--- src/rtl/round_sequencer.sv ---
// round_sequencer: game round controller.
// Sequences each round through pattern generation, pattern display and player
// input via req/done handshakes, then scores the round, waits an optional
// gap and starts the next round until NUM_ROUNDS rounds have been played.
//
// Ports:
//   clk          system clock, all logic on posedge
//   rst          synchronous active-low reset
//   start        one-cycle pulse, begins a game with the sampled level
//   abort        synchronous abort back to IDLE
//   level        one-hot level select (001 = L1, 010 = L2, 100 = L3)
//   gen_req      pattern-generate request   / gen_done  completion
//   show_req     pattern-display request    / show_done completion
//   inp_req      player-input request       / inp_done  completion
//   match        round-win flag, valid with inp_done
//   seq_len      pattern length of the latched level
//   level_q      latched level
//   round_count  completed rounds
//   score        won rounds
//   busy         game in progress (not IDLE/DONE)
//   game_over    game finished, held until start or abort
//   timeout_flag sticky: some round of this game timed out
//   level_err    one-cycle pulse: start with a non-one-hot level
module round_sequencer #(
   parameter int unsigned NUM_ROUNDS     = 10,
   parameter int unsigned LEN_L1         = 4,
   parameter int unsigned LEN_L2         = 8,
   parameter int unsigned LEN_L3         = 16,
   parameter int unsigned MAX_LEN        = 16,
   parameter int unsigned GAP_CYCLES     = 4,
   parameter int unsigned TIMEOUT_CYCLES = 0,
   localparam int unsigned LW = $clog2(MAX_LEN + 1),
   localparam int unsigned RW = $clog2(NUM_ROUNDS + 1)
) (
   input  logic          clk,
   input  logic          rst,
   input  logic          start,
   input  logic          abort,
   input  logic [2:0]    level,
   output logic          gen_req,
   input  logic          gen_done,
   output logic          show_req,
   input  logic          show_done,
   output logic          inp_req,
   input  logic          inp_done,
   input  logic          match,
   output logic [LW-1:0] seq_len,
   output logic [2:0]    level_q,
   output logic [RW-1:0] round_count,
   output logic [RW-1:0] score,
   output logic          busy,
   output logic          game_over,
   output logic          timeout_flag,
   output logic          level_err
);

   // Counters only need to reach LIMIT-1; keep at least one bit when disabled.
   localparam int unsigned TW = (TIMEOUT_CYCLES > 1) ? $clog2(TIMEOUT_CYCLES) : 1;
   localparam int unsigned GW = (GAP_CYCLES > 1) ? $clog2(GAP_CYCLES) : 1;

   typedef enum logic [2:0] {
      S_IDLE,
      S_GEN,
      S_SHOW,
      S_INPUT,
      S_SCORE,
      S_GAP,
      S_DONE
   } state_t;

   state_t          state_q, state_n;
   logic            win_q, win_n;
   logic [TW-1:0]   tcnt_q, tcnt_n;
   logic [GW-1:0]   gcnt_q, gcnt_n;
   logic [RW-1:0]   round_n, score_n;
   logic [2:0]      level_n;
   logic [LW-1:0]   len_n;
   logic            tflag_n;
   logic            lerr_n;

   // Pattern length of a one-hot level.
   function automatic logic [LW-1:0] level_len(input logic [2:0] lv);
      case (lv)
         3'b001:  level_len = LW'(LEN_L1);
         3'b010:  level_len = LW'(LEN_L2);
         3'b100:  level_len = LW'(LEN_L3);
         default: level_len = '0;
      endcase
   endfunction

   // State and registered outputs; outputs are decoded from the next state so
   // each req is high exactly while its state is active.
   always_ff @(posedge clk) begin
      if (!rst) begin
         state_q      <= S_IDLE;
         win_q        <= 1'b0;
         tcnt_q       <= '0;
         gcnt_q       <= '0;
         round_count  <= '0;
         score        <= '0;
         level_q      <= 3'b000;
         seq_len      <= '0;
         timeout_flag <= 1'b0;
         level_err    <= 1'b0;
         gen_req      <= 1'b0;
         show_req     <= 1'b0;
         inp_req      <= 1'b0;
         busy         <= 1'b0;
         game_over    <= 1'b0;
      end else begin
         state_q      <= state_n;
         win_q        <= win_n;
         tcnt_q       <= tcnt_n;
         gcnt_q       <= gcnt_n;
         round_count  <= round_n;
         score        <= score_n;
         level_q      <= level_n;
         seq_len      <= len_n;
         timeout_flag <= tflag_n;
         level_err    <= lerr_n;
         gen_req      <= (state_n == S_GEN);
         show_req     <= (state_n == S_SHOW);
         inp_req      <= (state_n == S_INPUT);
         busy         <= (state_n != S_IDLE) && (state_n != S_DONE);
         game_over    <= (state_n == S_DONE);
      end
   end

   // Next-state and next-value logic; abort beats start and every done.
   always_comb begin
      state_n = state_q;
      win_n   = win_q;
      tcnt_n  = tcnt_q;
      gcnt_n  = gcnt_q;
      round_n = round_count;
      score_n = score;
      level_n = level_q;
      len_n   = seq_len;
      tflag_n = timeout_flag;
      lerr_n  = 1'b0;

      if (abort) begin
         state_n = S_IDLE;
         win_n   = 1'b0;
         tcnt_n  = '0;
         gcnt_n  = '0;
         round_n = '0;
         score_n = '0;
         level_n = 3'b000;
         len_n   = '0;
         tflag_n = 1'b0;
      end else begin
         case (state_q)
            S_IDLE, S_DONE: begin
               if (start) begin
                  if ($onehot(level)) begin
                     level_n = level;
                     len_n   = level_len(level);
                     round_n = '0;
                     score_n = '0;
                     tflag_n = 1'b0;
                     state_n = S_GEN;
                  end else begin
                     lerr_n = 1'b1;
                  end
               end
            end
            S_GEN: begin
               if (gen_done) state_n = S_SHOW;
            end
            S_SHOW: begin
               if (show_done) begin
                  tcnt_n  = '0;
                  state_n = S_INPUT;
               end
            end
            S_INPUT: begin
               // inp_done takes precedence over a same-cycle expiry
               if (inp_done) begin
                  win_n   = match;
                  state_n = S_SCORE;
               end else if ((TIMEOUT_CYCLES > 0) && (tcnt_q == TW'(TIMEOUT_CYCLES - 1))) begin
                  win_n   = 1'b0;
                  tflag_n = 1'b1;
                  state_n = S_SCORE;
               end else if (TIMEOUT_CYCLES > 0) begin
                  tcnt_n = tcnt_q + TW'(1);
               end
            end
            S_SCORE: begin
               round_n = round_count + RW'(1);
               score_n = score + RW'(win_q);
               if (round_count == RW'(NUM_ROUNDS - 1)) begin
                  state_n = S_DONE;
               end else if (GAP_CYCLES > 0) begin
                  gcnt_n  = '0;
                  state_n = S_GAP;
               end else begin
                  state_n = S_GEN;
               end
            end
            S_GAP: begin
               if (gcnt_q == GW'(GAP_CYCLES - 1)) begin
                  state_n = S_GEN;
               end else begin
                  gcnt_n = gcnt_q + GW'(1);
               end
            end
            default: state_n = S_IDLE;
         endcase
      end
   end

endmodule

--- config.mk ---
export PLATFORM = asap7
export DESIGN_NAME = round_sequencer
export DESIGN_NICKNAME = d
export VERILOG_FILES = /design/src/rtl/round_sequencer.sv
export SDC_FILE = /design/constraint.sdc
export NUM_CORES = 1
export LEC_CHECK = 0
export BUFFER_PORTS_ARGS = -buffer_cell BUFx2_ASAP7_75t_R
export CAP_MARGIN = 30
export CORE_ASPECT_RATIO = 1.25
export CORE_MARGIN = 1
export CORE_UTILIZATION = 30
export CORNER = TC
export CTS_BUF_LIST = BUFx8_ASAP7_75t_R
export DETAILED_ROUTE_END_ITERATION = 7
export PLACE_DENSITY = 0.61
export SLEW_MARGIN = 30
export SYNTH_ARGS = -nofsm -noshare
export SYNTH_HDL_FRONTEND = slang
export SYNTH_SLANG_ARGS = --single-unit
export TNS_END_PERCENT = 5
--- constraint.sdc ---
# times in ps, capacitances in fF
create_clock -name clk -period 380 [get_ports clk]
set_input_delay 38 -clock clk [delete_from_list [all_inputs] [get_ports clk]]
set_output_delay 38 -clock clk [all_outputs]
set_load 0.5 [all_outputs]
==> impl_results.md, run 1 <==
- Commonest non-fill, non-tap cell in the layout: BUFx2
- Crit Path Category: flop to flop
- Post-synth cell types: 35
- Iteration-0 DRC count of the detailed router: 20
- Worst slew margin: 0.694
- Die area: between 100 and 150 sq um
- CTS root buf: BUFx8
- Slew Limit Fails: 0
- Clock Latency Late Sink: about 46 ps
- Max Fclk: between 3 and 4 GHz
- Die X: approximately 9.6 um
- Clock sink count: 26
- Clock period minus worst slack: around 280 ps
- DRT antenna net count: 0
- Die H: approximately 12 um
- Cell Rows: 34
- First-pass GRT wire length: 612 um
- # hold bufs at CTS: 0
- Switching pwr: 34.0 uW
- WHS: 25.2 ps
- Mapped cell area: 21.8 sq um
- Number of global-route vias before repair: between 1k and 1.5k
- PortBufs: 30
- Max Root-Sink Buffers: 2
- VDD IR max: ~1.5 mV
- Area Overhead vs Synth: 16.5%
- Vias per cell: about 5.6
- DRC viols: 0
- GP Congestion: ~0.52
- Worst Path Arrival: 319 ps
- Critical path peak fanout: 15
- FILL cells: about 340
- Clk_skew: around 1.9 ps
- Initial Utilization: 0.314
- Worst Hold Class: primary input to flop
- Most frequent cells in the layout: BUFx2 (30), DFFHQNx1 (26), INVx1 (24)
- Synth Warn #: 1
- Setup Buffers After CTS: 0
- Startpoint types: flop
- Resized Gates After CTS: 0
- Slew at the pin with the worst max-slew slack: a little under 100 ps
- Final #Nets: between 200 and 250
- Internal Power: about 120 uW
- Post-detail-place hpwl: between 200 and 300 um
- Worst Path Required: slightly above 400 ps
- Mean Syn Cell Area: about 0.12 sq um
- Final hold violation count: 0
- Max-cap violations: 0
- Final setup TNS: 0 ps
- Worst setup EP type: flop
- Synthesized instance count: ~180
- Yosys reg bits: 26
- Layout cell share with drive strength beyond 1: 0.394
- Final worst path period share: 0.744
- CTS tree: built
- # IOs: 34
- Ant diodes: 0
- Largest net degree at the start of global routing: 22
- Wire per inst: around 1.4 um
- Sw Ratio: 0.226
- Total track usage: 0.0422
- # setup viols final: 0
- Drt pass-1 iters: 2
- Leakage: approximately 0.023 uW
- Total congestion overflow: 0
- Clk pwr share: 0.336
- Outcome: finished, final reports clean
- H-tree Lvls: 1
- Sequential share of power: 0.553
- Share of power burned in combinational logic: 0.111
- Clk slew on worst S/H paths: about 17 ps
- RSZ-0062 raised after global routing: no
- PD cells: 5940 nW/um^2
- Sequential area share after synthesis: 0.348
- Core ar.: between 60 and 70 sq um
- CTS Buf Count: 3
- Vias: about 1.5k
- Final WL: between 300 and 400 um
-- power by group through the flow --
stage / Clock [uW] / Combinational, uW / Sequential [uW]
final: 50.6 / 16.8 / 83.3
after CTS: 51.8 / 16.9 / 83.4
after global routing: 54.3 / 17.7 / 83.2
after global placement: 0 / 16.8 / 86.2
after floorplan: 0 / 14.9 / 85.8
after detailed placement: 0 / 16.8 / 86.2
-- cells by family after synthesis --
logic type / after synthesis / synth area share
AND/OR/NAND/NOR: 55 / 0.258
flip-flops: 26 / 0.348
AO/OA/AOI/OAI: 50 / 0.256
other: 1 / 0.00201
buffers and inverters: 41 / 0.120
XOR/XNOR: 2 / 0.0161
-- per-stage QoR --
| stage | utilization | cell area [sq um] | setup WS (ps) | power (uW) | instances |
|---|---|---|---|---|---|
| 2_1_floorplan | - | 21.9 | 135 | 101 | 177 |
| 3_3_place_gp | 0.358 | 24.8 | 96.6 | 103 | 263 |
| 3_5_place_dp | 0.358 | 24.8 | 93.2 | 103 | 263 |
| 4_1_cts | 0.366 | 25.4 | 98.2 | 152 | 266 |
| 5_1_grt | 0.366 | 25.4 | 87.3 | 155 | 266 |
| 6_report | 0.366 | 25.4 | 97.2 | 151 | 266 |
-- Yosys cell counts --
cell type	number	share of area
OA211x2	9	0.048
NOR2x2	1	0.0067
AND4x1	5	0.023
TIELOx1	1	0.0020
OR4x2	1	0.0054
AND3x2	1	0.0047
AND2x4	1	0.0067
OR2x2	5	0.020
AND3x4	2	0.019
AND2x2	5	0.020
INVx3	1	0.0033
BUFx3	2	0.0080
OA21x2	12	0.056
OA31x2	2	0.020
XNOR2x1	2	0.016
DFFHQNx1	26	0.35
AO21x1	13	0.052
AO21x2	1	0.0047
OR4x1	1	0.0047
AO32x1	1	0.0054
AND3x1	6	0.024
NOR3x1	3	0.022
BUFx2	6	0.020
INVx2	2	0.0054
INVx4	2	0.0080
INVx1	24	0.048
AOI21x1	8	0.043
OR5x1	1	0.0054
NAND3x1	1	0.0074
OR3x1	8	0.032
NAND2x1	4	0.016
OAI21x1	2	0.011
NOR2x1	10	0.040
AOI211x1	2	0.016
BUFx6f	4	0.027
-- routing by layer --
layer	wire (um)	up-vias	global-route usage
M1	-	625	-
M2	160	781	0.0980
M3	164	69	0.0741
M4	36	14	0.0213
M5	13	0	0.0158
M6	0	0	0
M7	0	-	0
-- worst max-delay path, cell delays in order (launching register included) --
cell and delay (ps):
DFFHQNx1 87, INVx2 21, AND3x1 65, AO21x1 36
OA31x2 35, AND3x4 26
-- final cells by class --
| class | instances | area, sq um | share of cell area |
|---|---|---|---|
| tie cells | 3 | 0.131 | 0.00517 |
| flip-flops and latches | 26 | 7.58 | 0.299 |
| clock buffers | 3 | 0.525 | 0.0207 |
| repair buffers | 30 | 2.19 | 0.0862 |
| well taps | 68 | 1.98 | 0.0782 |
| inverters | 29 | 1.41 | 0.0557 |
| multi-input cells | 107 | 11.5 | 0.455 |
-- flip-flops by register name (all words and copies together) (netlist names) --
register / flops
state_q: 3
busy: 1
score: 4
inp_req: 1
level_q: 3
gen_req: 1
show_req: 1
seq_len: 3
win_q: 1
game_over: 1
gcnt_q: 2
round_count: 4
level_err: 1
-- worst paths after layout --
| path | from | endpoint | slack (ps) | cells after the start |
|---|---|---|---|---|
| worst max register to register | state_q[2]$_SDFF_PN0_ | gen_req$_SDFF_PN0_ | 97 | 5 |
| worst min register to register | gcnt_q[1]$_SDFFE_PP0P_ | gcnt_q[1]$_SDFFE_PP0P_ | 72 | 2 |
| worst max-delay path | state_q[2]$_SDFF_PN0_ | gen_req$_SDFF_PN0_ | 97 | 5 |
| worst min-delay path | rst | gcnt_q[1]$_SDFFE_PP0P_ | 25 | 3 |
No activity file was read; power rests on OpenSTA's default activity.
==> run 2, diff against run 1 <==
==> constraint.sdc (replaced) <==
# times in ps, capacitances in fF
create_clock -name clk -period 270 [get_ports clk]
set_input_delay 27 -clock clk [delete_from_list [all_inputs] [get_ports clk]]
set_output_delay 27 -clock clk [all_outputs]
set_load 0.5 [all_outputs]
==> impl_results.md, run 2 (synthesis results as in run 1) <==
- Number of global-route vias before repair: 1458 (+2.3%)
- Slew at the pin with the worst max-slew slack: 72.5 ps (-25.6 ps)
- Biggest regs: round_count (4), score (4)
- Worst setup EP type: flop
- Final #Nets: 215 (+1.9%)
- Final hold violation count: 0 (unchanged)
- RSZ-0062 raised after global routing: no
- PD cells: 8750 nW/um^2 (+47%)
- Final worst path period share: 0.944 (+0.200)
- RR Endpoint: round_count[1]$_SDFFE_PP0P_
- CTS root buf: BUFx8
- Wire per inst: 1.39 um (-1.3%)
- # setup viols final: 0 (unchanged)
- PortBufs: 30 (unchanged)
- GRT busiest layer: M2
- Drt pass-1 iters: 3 (+1)
- Worst path top cell family by delay: compound AO/OA/AOI/OAI gates
- Critical Path Max Stage Delay: 81 ps (-6 ps)
- Worst Path Arrival: 297 ps (-22 ps)
- H-tree Lvls: 1 (unchanged)
- Largest net degree at the start of global routing: 22 (unchanged)
- Final setup TNS: 0 ps (unchanged)
- WP buf/inv: 1 (unchanged)
- Die H: 11.5 um (unchanged)
- Die area: 111 sq um (unchanged)
- Iteration-0 DRC count of the detailed router: 33 (+65%)
- Reg2reg start: state_q[1]$_SDFF_PN0_
- Leakage: 0.0243 uW (+4.5%)
- First-pass GRT wire length: 638 um (+4.2%)
- Hold depth: 3 (unchanged)
- Max Root-Sink Buffers: 2 (unchanged)
- Total track usage: 0.0436 (+0.00137)
- Clock period minus worst slack: 255 ps (-27.8 ps)
- Clk_skew: 2.67 ps (+0.767 ps)
- DRC viols: 0 (unchanged)
- Layout cell share with drive strength beyond 1: 0.409 (+0.0149)
- Multi-input gate area: 11.5 sq um (unchanged)
- M2 Resource Use GR: 0.0981 (about the same)
- Most frequent cells in the layout: BUFx2 (30), DFFHQNx1 (26), INVx1 (24)
- Worst R2R Setup Slack: 15 ps (-82 ps)
- Critical Path, Cell by Cell: INVx3, OR3x1, OA21x2, OA211x2, AO21x1
- Core ar.: 69.4 sq um (unchanged)
- Storage cell area: 7.58 sq um (unchanged)
- Vias: 1471 (-1.2%)
- Worst slew margin: 0.774 (+0.0801)
- CTS tree: built
- Slowest CP cell: DFFHQNx1
- Post-detail-place hpwl: 295 um (+0.75%)
- M4 Use GR: 0.0221 (+0.000760)
- Worst Hold Class: primary input to flop
- Clock sink count: 26 (unchanged)
- Final Util: 0.373 (+0.00756)
- Outcome: finished, final reports clean
- # IOs: 34 (unchanged)
- Ant diodes: 0 (unchanged)
- CTS Buf Count: 3 (unchanged)
- Crit path launch: state_q[1]$_SDFF_PN0_
- Resized Gates After CTS: 0 (unchanged)
- Crit Path Category: flop to flop
- DRT antenna net count: 0 (unchanged)
- Area Overhead vs Synth: 18.9%
- VDD IR max: 3.02 mV (+110%)
- GP Congestion: 0.507 (-3.4%)
- Initial Utilization: 0.314 (unchanged)
- Max Fclk: 3.92 GHz (+11%)
- Worst Path Required: 312 ps (-104 ps)
- Cell Rows: 34 (unchanged)
- Clk slew on worst S/H paths: 20 ps (+2 ps)
- Max-cap violations: 0 (unchanged)
- Cells on worst reg2reg path: 5 (unchanged)
- Worst Min Path Start: rst
- Commonest non-fill, non-tap cell in the layout: BUFx2
- Slew Limit Fails: 0 (unchanged)
- Vias per cell: 5.43 (-3.0%)
- Die X: 9.62 um (unchanged)
- GR Util M3: 0.0811 (+0.00692)
- Final WL: 377 um (+0.53%)
- # hold bufs at CTS: 0 (unchanged)
- Critical path peak fanout: 8 (-7)
- Sink of the worst hold path: gcnt_q[1]$_SDFFE_PP0P_
- FILL cells: 367 (+7.3%)
- Clock Latency Late Sink: 46 ps (about the same)
- Total congestion overflow: 0 (unchanged)
- Setup Buffers After CTS: 0 (unchanged)
- Startpoint types: flop
[run 2: cell count changes in the layout (fill, tap and decap cells not counted)]
cell	change
BUFx3	+4
BUFx8	+1
[run 2: metal layers]
layer	wire (um)	up-vias	share of wire
M7	0	-	0
M6	0	0	0
M5	12	0	0.032
M4	36	12	0.095
M3	171	50	0.45
M2	156	774	0.41
M1	-	635	-
[run 2: layout make-up]
class / instances / area share
multi-input cells: 107 / 0.446
repair buffers: 34 / 0.0980
inverters: 29 / 0.0546
tie cells: 3 / 0.00507
well taps: 68 / 0.0766
clock buffers: 4 / 0.0270
flip-flops and latches: 26 / 0.293
[run 2: report_power, final]
part           internal [uW]  switching [uW]
combinational           10.3            13.5
sequential               116            1.14
clock                   50.4            35.7
[run 2: worst reg2reg max path, stage by stage, from the launching register on]
cell      delay (ps)
DFFHQNx1          81
INVx3             24
OR3x1             50
OA21x2            37
OA211x2           36
AO21x1            23
[run 2: per-stage QoR]
step	total power, uW	instances	hold slack [ps]	instance area (sq um)	setup WS [ps]
after floorplan	142	177	40.5	21.9	25.4
after CTS	230	271	11.6	25.9	17.5
after detailed placement	145	267	63.4	25.2	17.0
after global routing	233	271	14.1	25.9	8.25
after global placement	145	267	63.2	25.2	18.7
final	227	271	10.2	25.9	15.0
[run 2: how the worst max path moves through the flow]
stage	end	slack [ps]	depth (start not counted)
finish	round_count[1]$_SDFFE_PP0P_	15	5
global route	round_count[1]$_SDFFE_PP0P_	8	5
CTS	round_count[1]$_SDFFE_PP0P_	18	5
detailed placement	score[1]$_SDFFE_PP0P_	17	6
global placement	score[1]$_SDFFE_PP0P_	19	6
floorplan	gen_req$_SDFF_PN0_	25	5
==> run 3, diff against run 2 <==
--- a/config.mk
+++ b/config.mk
@@ -5,7 +5,6 @@
 export SDC_FILE = /design/constraint.sdc
 export NUM_CORES = 1
 export LEC_CHECK = 0
-export BUFFER_PORTS_ARGS = -buffer_cell BUFx2_ASAP7_75t_R
 export CAP_MARGIN = 30
 export CORE_ASPECT_RATIO = 1.25
 export CORE_MARGIN = 1
@@ -13,7 +12,8 @@
 export CORNER = TC
 export CTS_BUF_LIST = BUFx8_ASAP7_75t_R
 export DETAILED_ROUTE_END_ITERATION = 7
-export PLACE_DENSITY = 0.61
+export DONT_BUFFER_PORTS = 1
+export PLACE_DENSITY = 0.57
 export SLEW_MARGIN = 30
 export SYNTH_ARGS = -nofsm -noshare
 export SYNTH_HDL_FRONTEND = slang
==> impl_results.md, run 3 (synthesis results as in run 1) <==
- Outcome: finished, final reports clean
- CTS tree: built
- Total congestion overflow: 0 (unchanged)
- Cell Rows: 34 (unchanged)
- FILL cells: 348 (-5.2%)
- Fin worst setup slack: 17.1 ps (+2.11 ps)
- Worst slew margin: 0.775 (+0.00134)
- Critical path peak fanout: 6 (-2)
- Worst Path Required: 305 ps (-7 ps)
- Layout cell share with drive strength beyond 1: 0.306 (-0.103)
- Final setup TNS: 0 ps (unchanged)
- Switching pwr: 47.6 uW (-5.4%)
- Worst setup EP type: flop
- Die area: 111 sq um (unchanged)
- Critical Path, Cell by Cell: BUFx3, OR3x1, AOI21x1, OA31x2, AND3x2
- Clk slew on worst S/H paths: 18 ps (about the same)
- Final worst path period share: 0.937 (-0.00781)
- Commonest non-fill, non-tap cell in the layout: DFFHQNx1
- DRT antenna net count: 0 (unchanged)
- H-tree Lvls: 1 (unchanged)
- Clk_skew: 2.16 ps (-0.502 ps)
- Final WL: 401 um (+6.4%)
- Slew Limit Fails: 0 (unchanged)
- Critical Path Max Stage Delay: 75 ps (-6 ps)
- Startpoint types: flop
- Final hold violation count: 0 (unchanged)
- Max Fclk: 3.95 GHz (+0.83%)
- Internal Power: 162 uW (-8.2%)
- Sequential share of power: 0.558 (+0.043)
- CTS Buf Count: 3 (unchanged)
- Wire per inst: 1.66 um (+20%)
- Share of power burned in combinational logic: 0.089 (-0.016)
- Die H: 11.5 um (unchanged)
- # IOs: 34 (unchanged)
- Clock period minus worst slack: 253 ps (-2.11 ps)
- Post-Place Setup Slack: 14.5 ps (-2.49 ps)
- Resized Gates After CTS: 0 (unchanged)
- PD cells: 8870 nW/um^2 (+1.4%)
- Crit Path Category: flop to flop
- Ant diodes: 0 (unchanged)
- Worst Hold Class: primary input to flop
- Core ar.: 69.4 sq um (unchanged)
- Post-detail-place hpwl: 307 um (+3.9%)
- Max Root-Sink Buffers: 2 (unchanged)
- # setup viols final: 0 (unchanged)
- Initial Utilization: 0.314 (unchanged)
- Slew at the pin with the worst max-slew slack: 72.0 ps (-0.428 ps)
- Iteration-0 DRC count of the detailed router: 18 (-45%)
- Max-cap violations: 0 (unchanged)
- Setup Buffers After CTS: 0 (unchanged)
- Clk pwr share: 0.353 (-0.027)
- Worst Path Arrival: 288 ps (-9 ps)
- Total track usage: 0.0468 (+0.00319)
- Die X: 9.62 um (unchanged)
- Sw Ratio: 0.227 (+0.00525)
- Number of global-route vias before repair: 1403 (-3.8%)
- GP Congestion: 0.526 (+3.7%)
- Clock Latency Late Sink: 46 ps (about the same)
- VDD IR max: 1.91 mV (-37%)
- RSZ-0062 raised after global routing: no
- Slowest CP cell: DFFHQNx1
- Multi-input gate area: 11.5 sq um (unchanged)
- DRC viols: 0 (unchanged)
- Largest net degree at the start of global routing: 22 (unchanged)
- Drt pass-1 iters: 3 (unchanged)
- CTS root buf: BUFx8
- Storage cell area: 7.58 sq um (unchanged)
- PortBufs: 0 (-100%)
- Vias: 1391 (-5.4%)
- Biggest regs: round_count (4), score (4)
- Clock sink count: 26 (unchanged)
- Final #Nets: 186 (-13%)
- First-pass GRT wire length: 652 um (+2.2%)
- Vias per cell: 5.77 (+6.3%)
- Leakage: 0.0209 uW (-14%)
- # hold bufs at CTS: 1 (+1)
- Most frequent cells in the layout: DFFHQNx1 (26), INVx1 (24), AO21x1 (13)
- Area Overhead vs Synth: 8.36%
==> run 3: changes by cell type in the layout (fill, tap and decap cells not counted) <==
cell / delta
BUFx2: -29
BUFx8: -1
==> run 3: cell type report <==
type	count	area share
multi-input cells	107	0.489
flip-flops and latches	26	0.321
well taps	68	0.0840
inverters	29	0.0599
clock buffers	3	0.0222
repair buffers	5	0.0179
tie cells	3	0.00556
==> run 3: final timing paths <==
path	slack (ps)	cells past startpoint	start	to
min	4	2	level[2]	seq_len[4]$_SDFFE_PP0P_
max	17	5	state_q[2]$_SDFF_PN0_	show_req$_SDFF_PN0_
max reg2reg	17	5	state_q[2]$_SDFF_PN0_	show_req$_SDFF_PN0_
min reg2reg	73	2	gcnt_q[1]$_SDFFE_PP0P_	gcnt_q[1]$_SDFFE_PP0P_
==> run 3: per-stage QoR <==
stage           util  cell area, sq um  cells  hold slack [ps]  power, uW
2_1_floorplan      -              21.9    177             40.5        142
3_3_place_gp   0.332              23.0    237             43.7        140
3_5_place_dp   0.332              23.0    237             44.4        140
4_1_cts        0.340              23.6    241             2.90        211
5_1_grt        0.340              23.6    241             3.79        215
6_report       0.340              23.6    241             3.87        209
==> run 3: critical path: cells and delay by family (launching register included) <==
kind,cells,cell delay [ps]
and+or+nand+nor,2,62
buffers and inverters,1,36
DFF,1,75
AOI/OAI and AO/OA,2,67
==> run 3: power by group through the flow <==
stage          sequential (uW)  combinational, uW  clock (uW)
2_1_floorplan              121               21.0           0
3_3_place_gp               121               18.4           0
3_5_place_dp               121               18.4           0
4_1_cts                    117               18.8        75.6
5_1_grt                    117               19.8        78.3
6_report                   117               18.6        73.9
==> run 3: per-layer routing <==
metal | vias up | GRT usage | wire, um
M6 | 0 | 0 | 0
M1 | 577 | - | -
M5 | 0 | 0.0199 | 20
M2 | 722 | 0.0961 | 149
M3 | 74 | 0.0877 | 186
M4 | 18 | 0.0274 | 44
M7 | - | 0 | 0
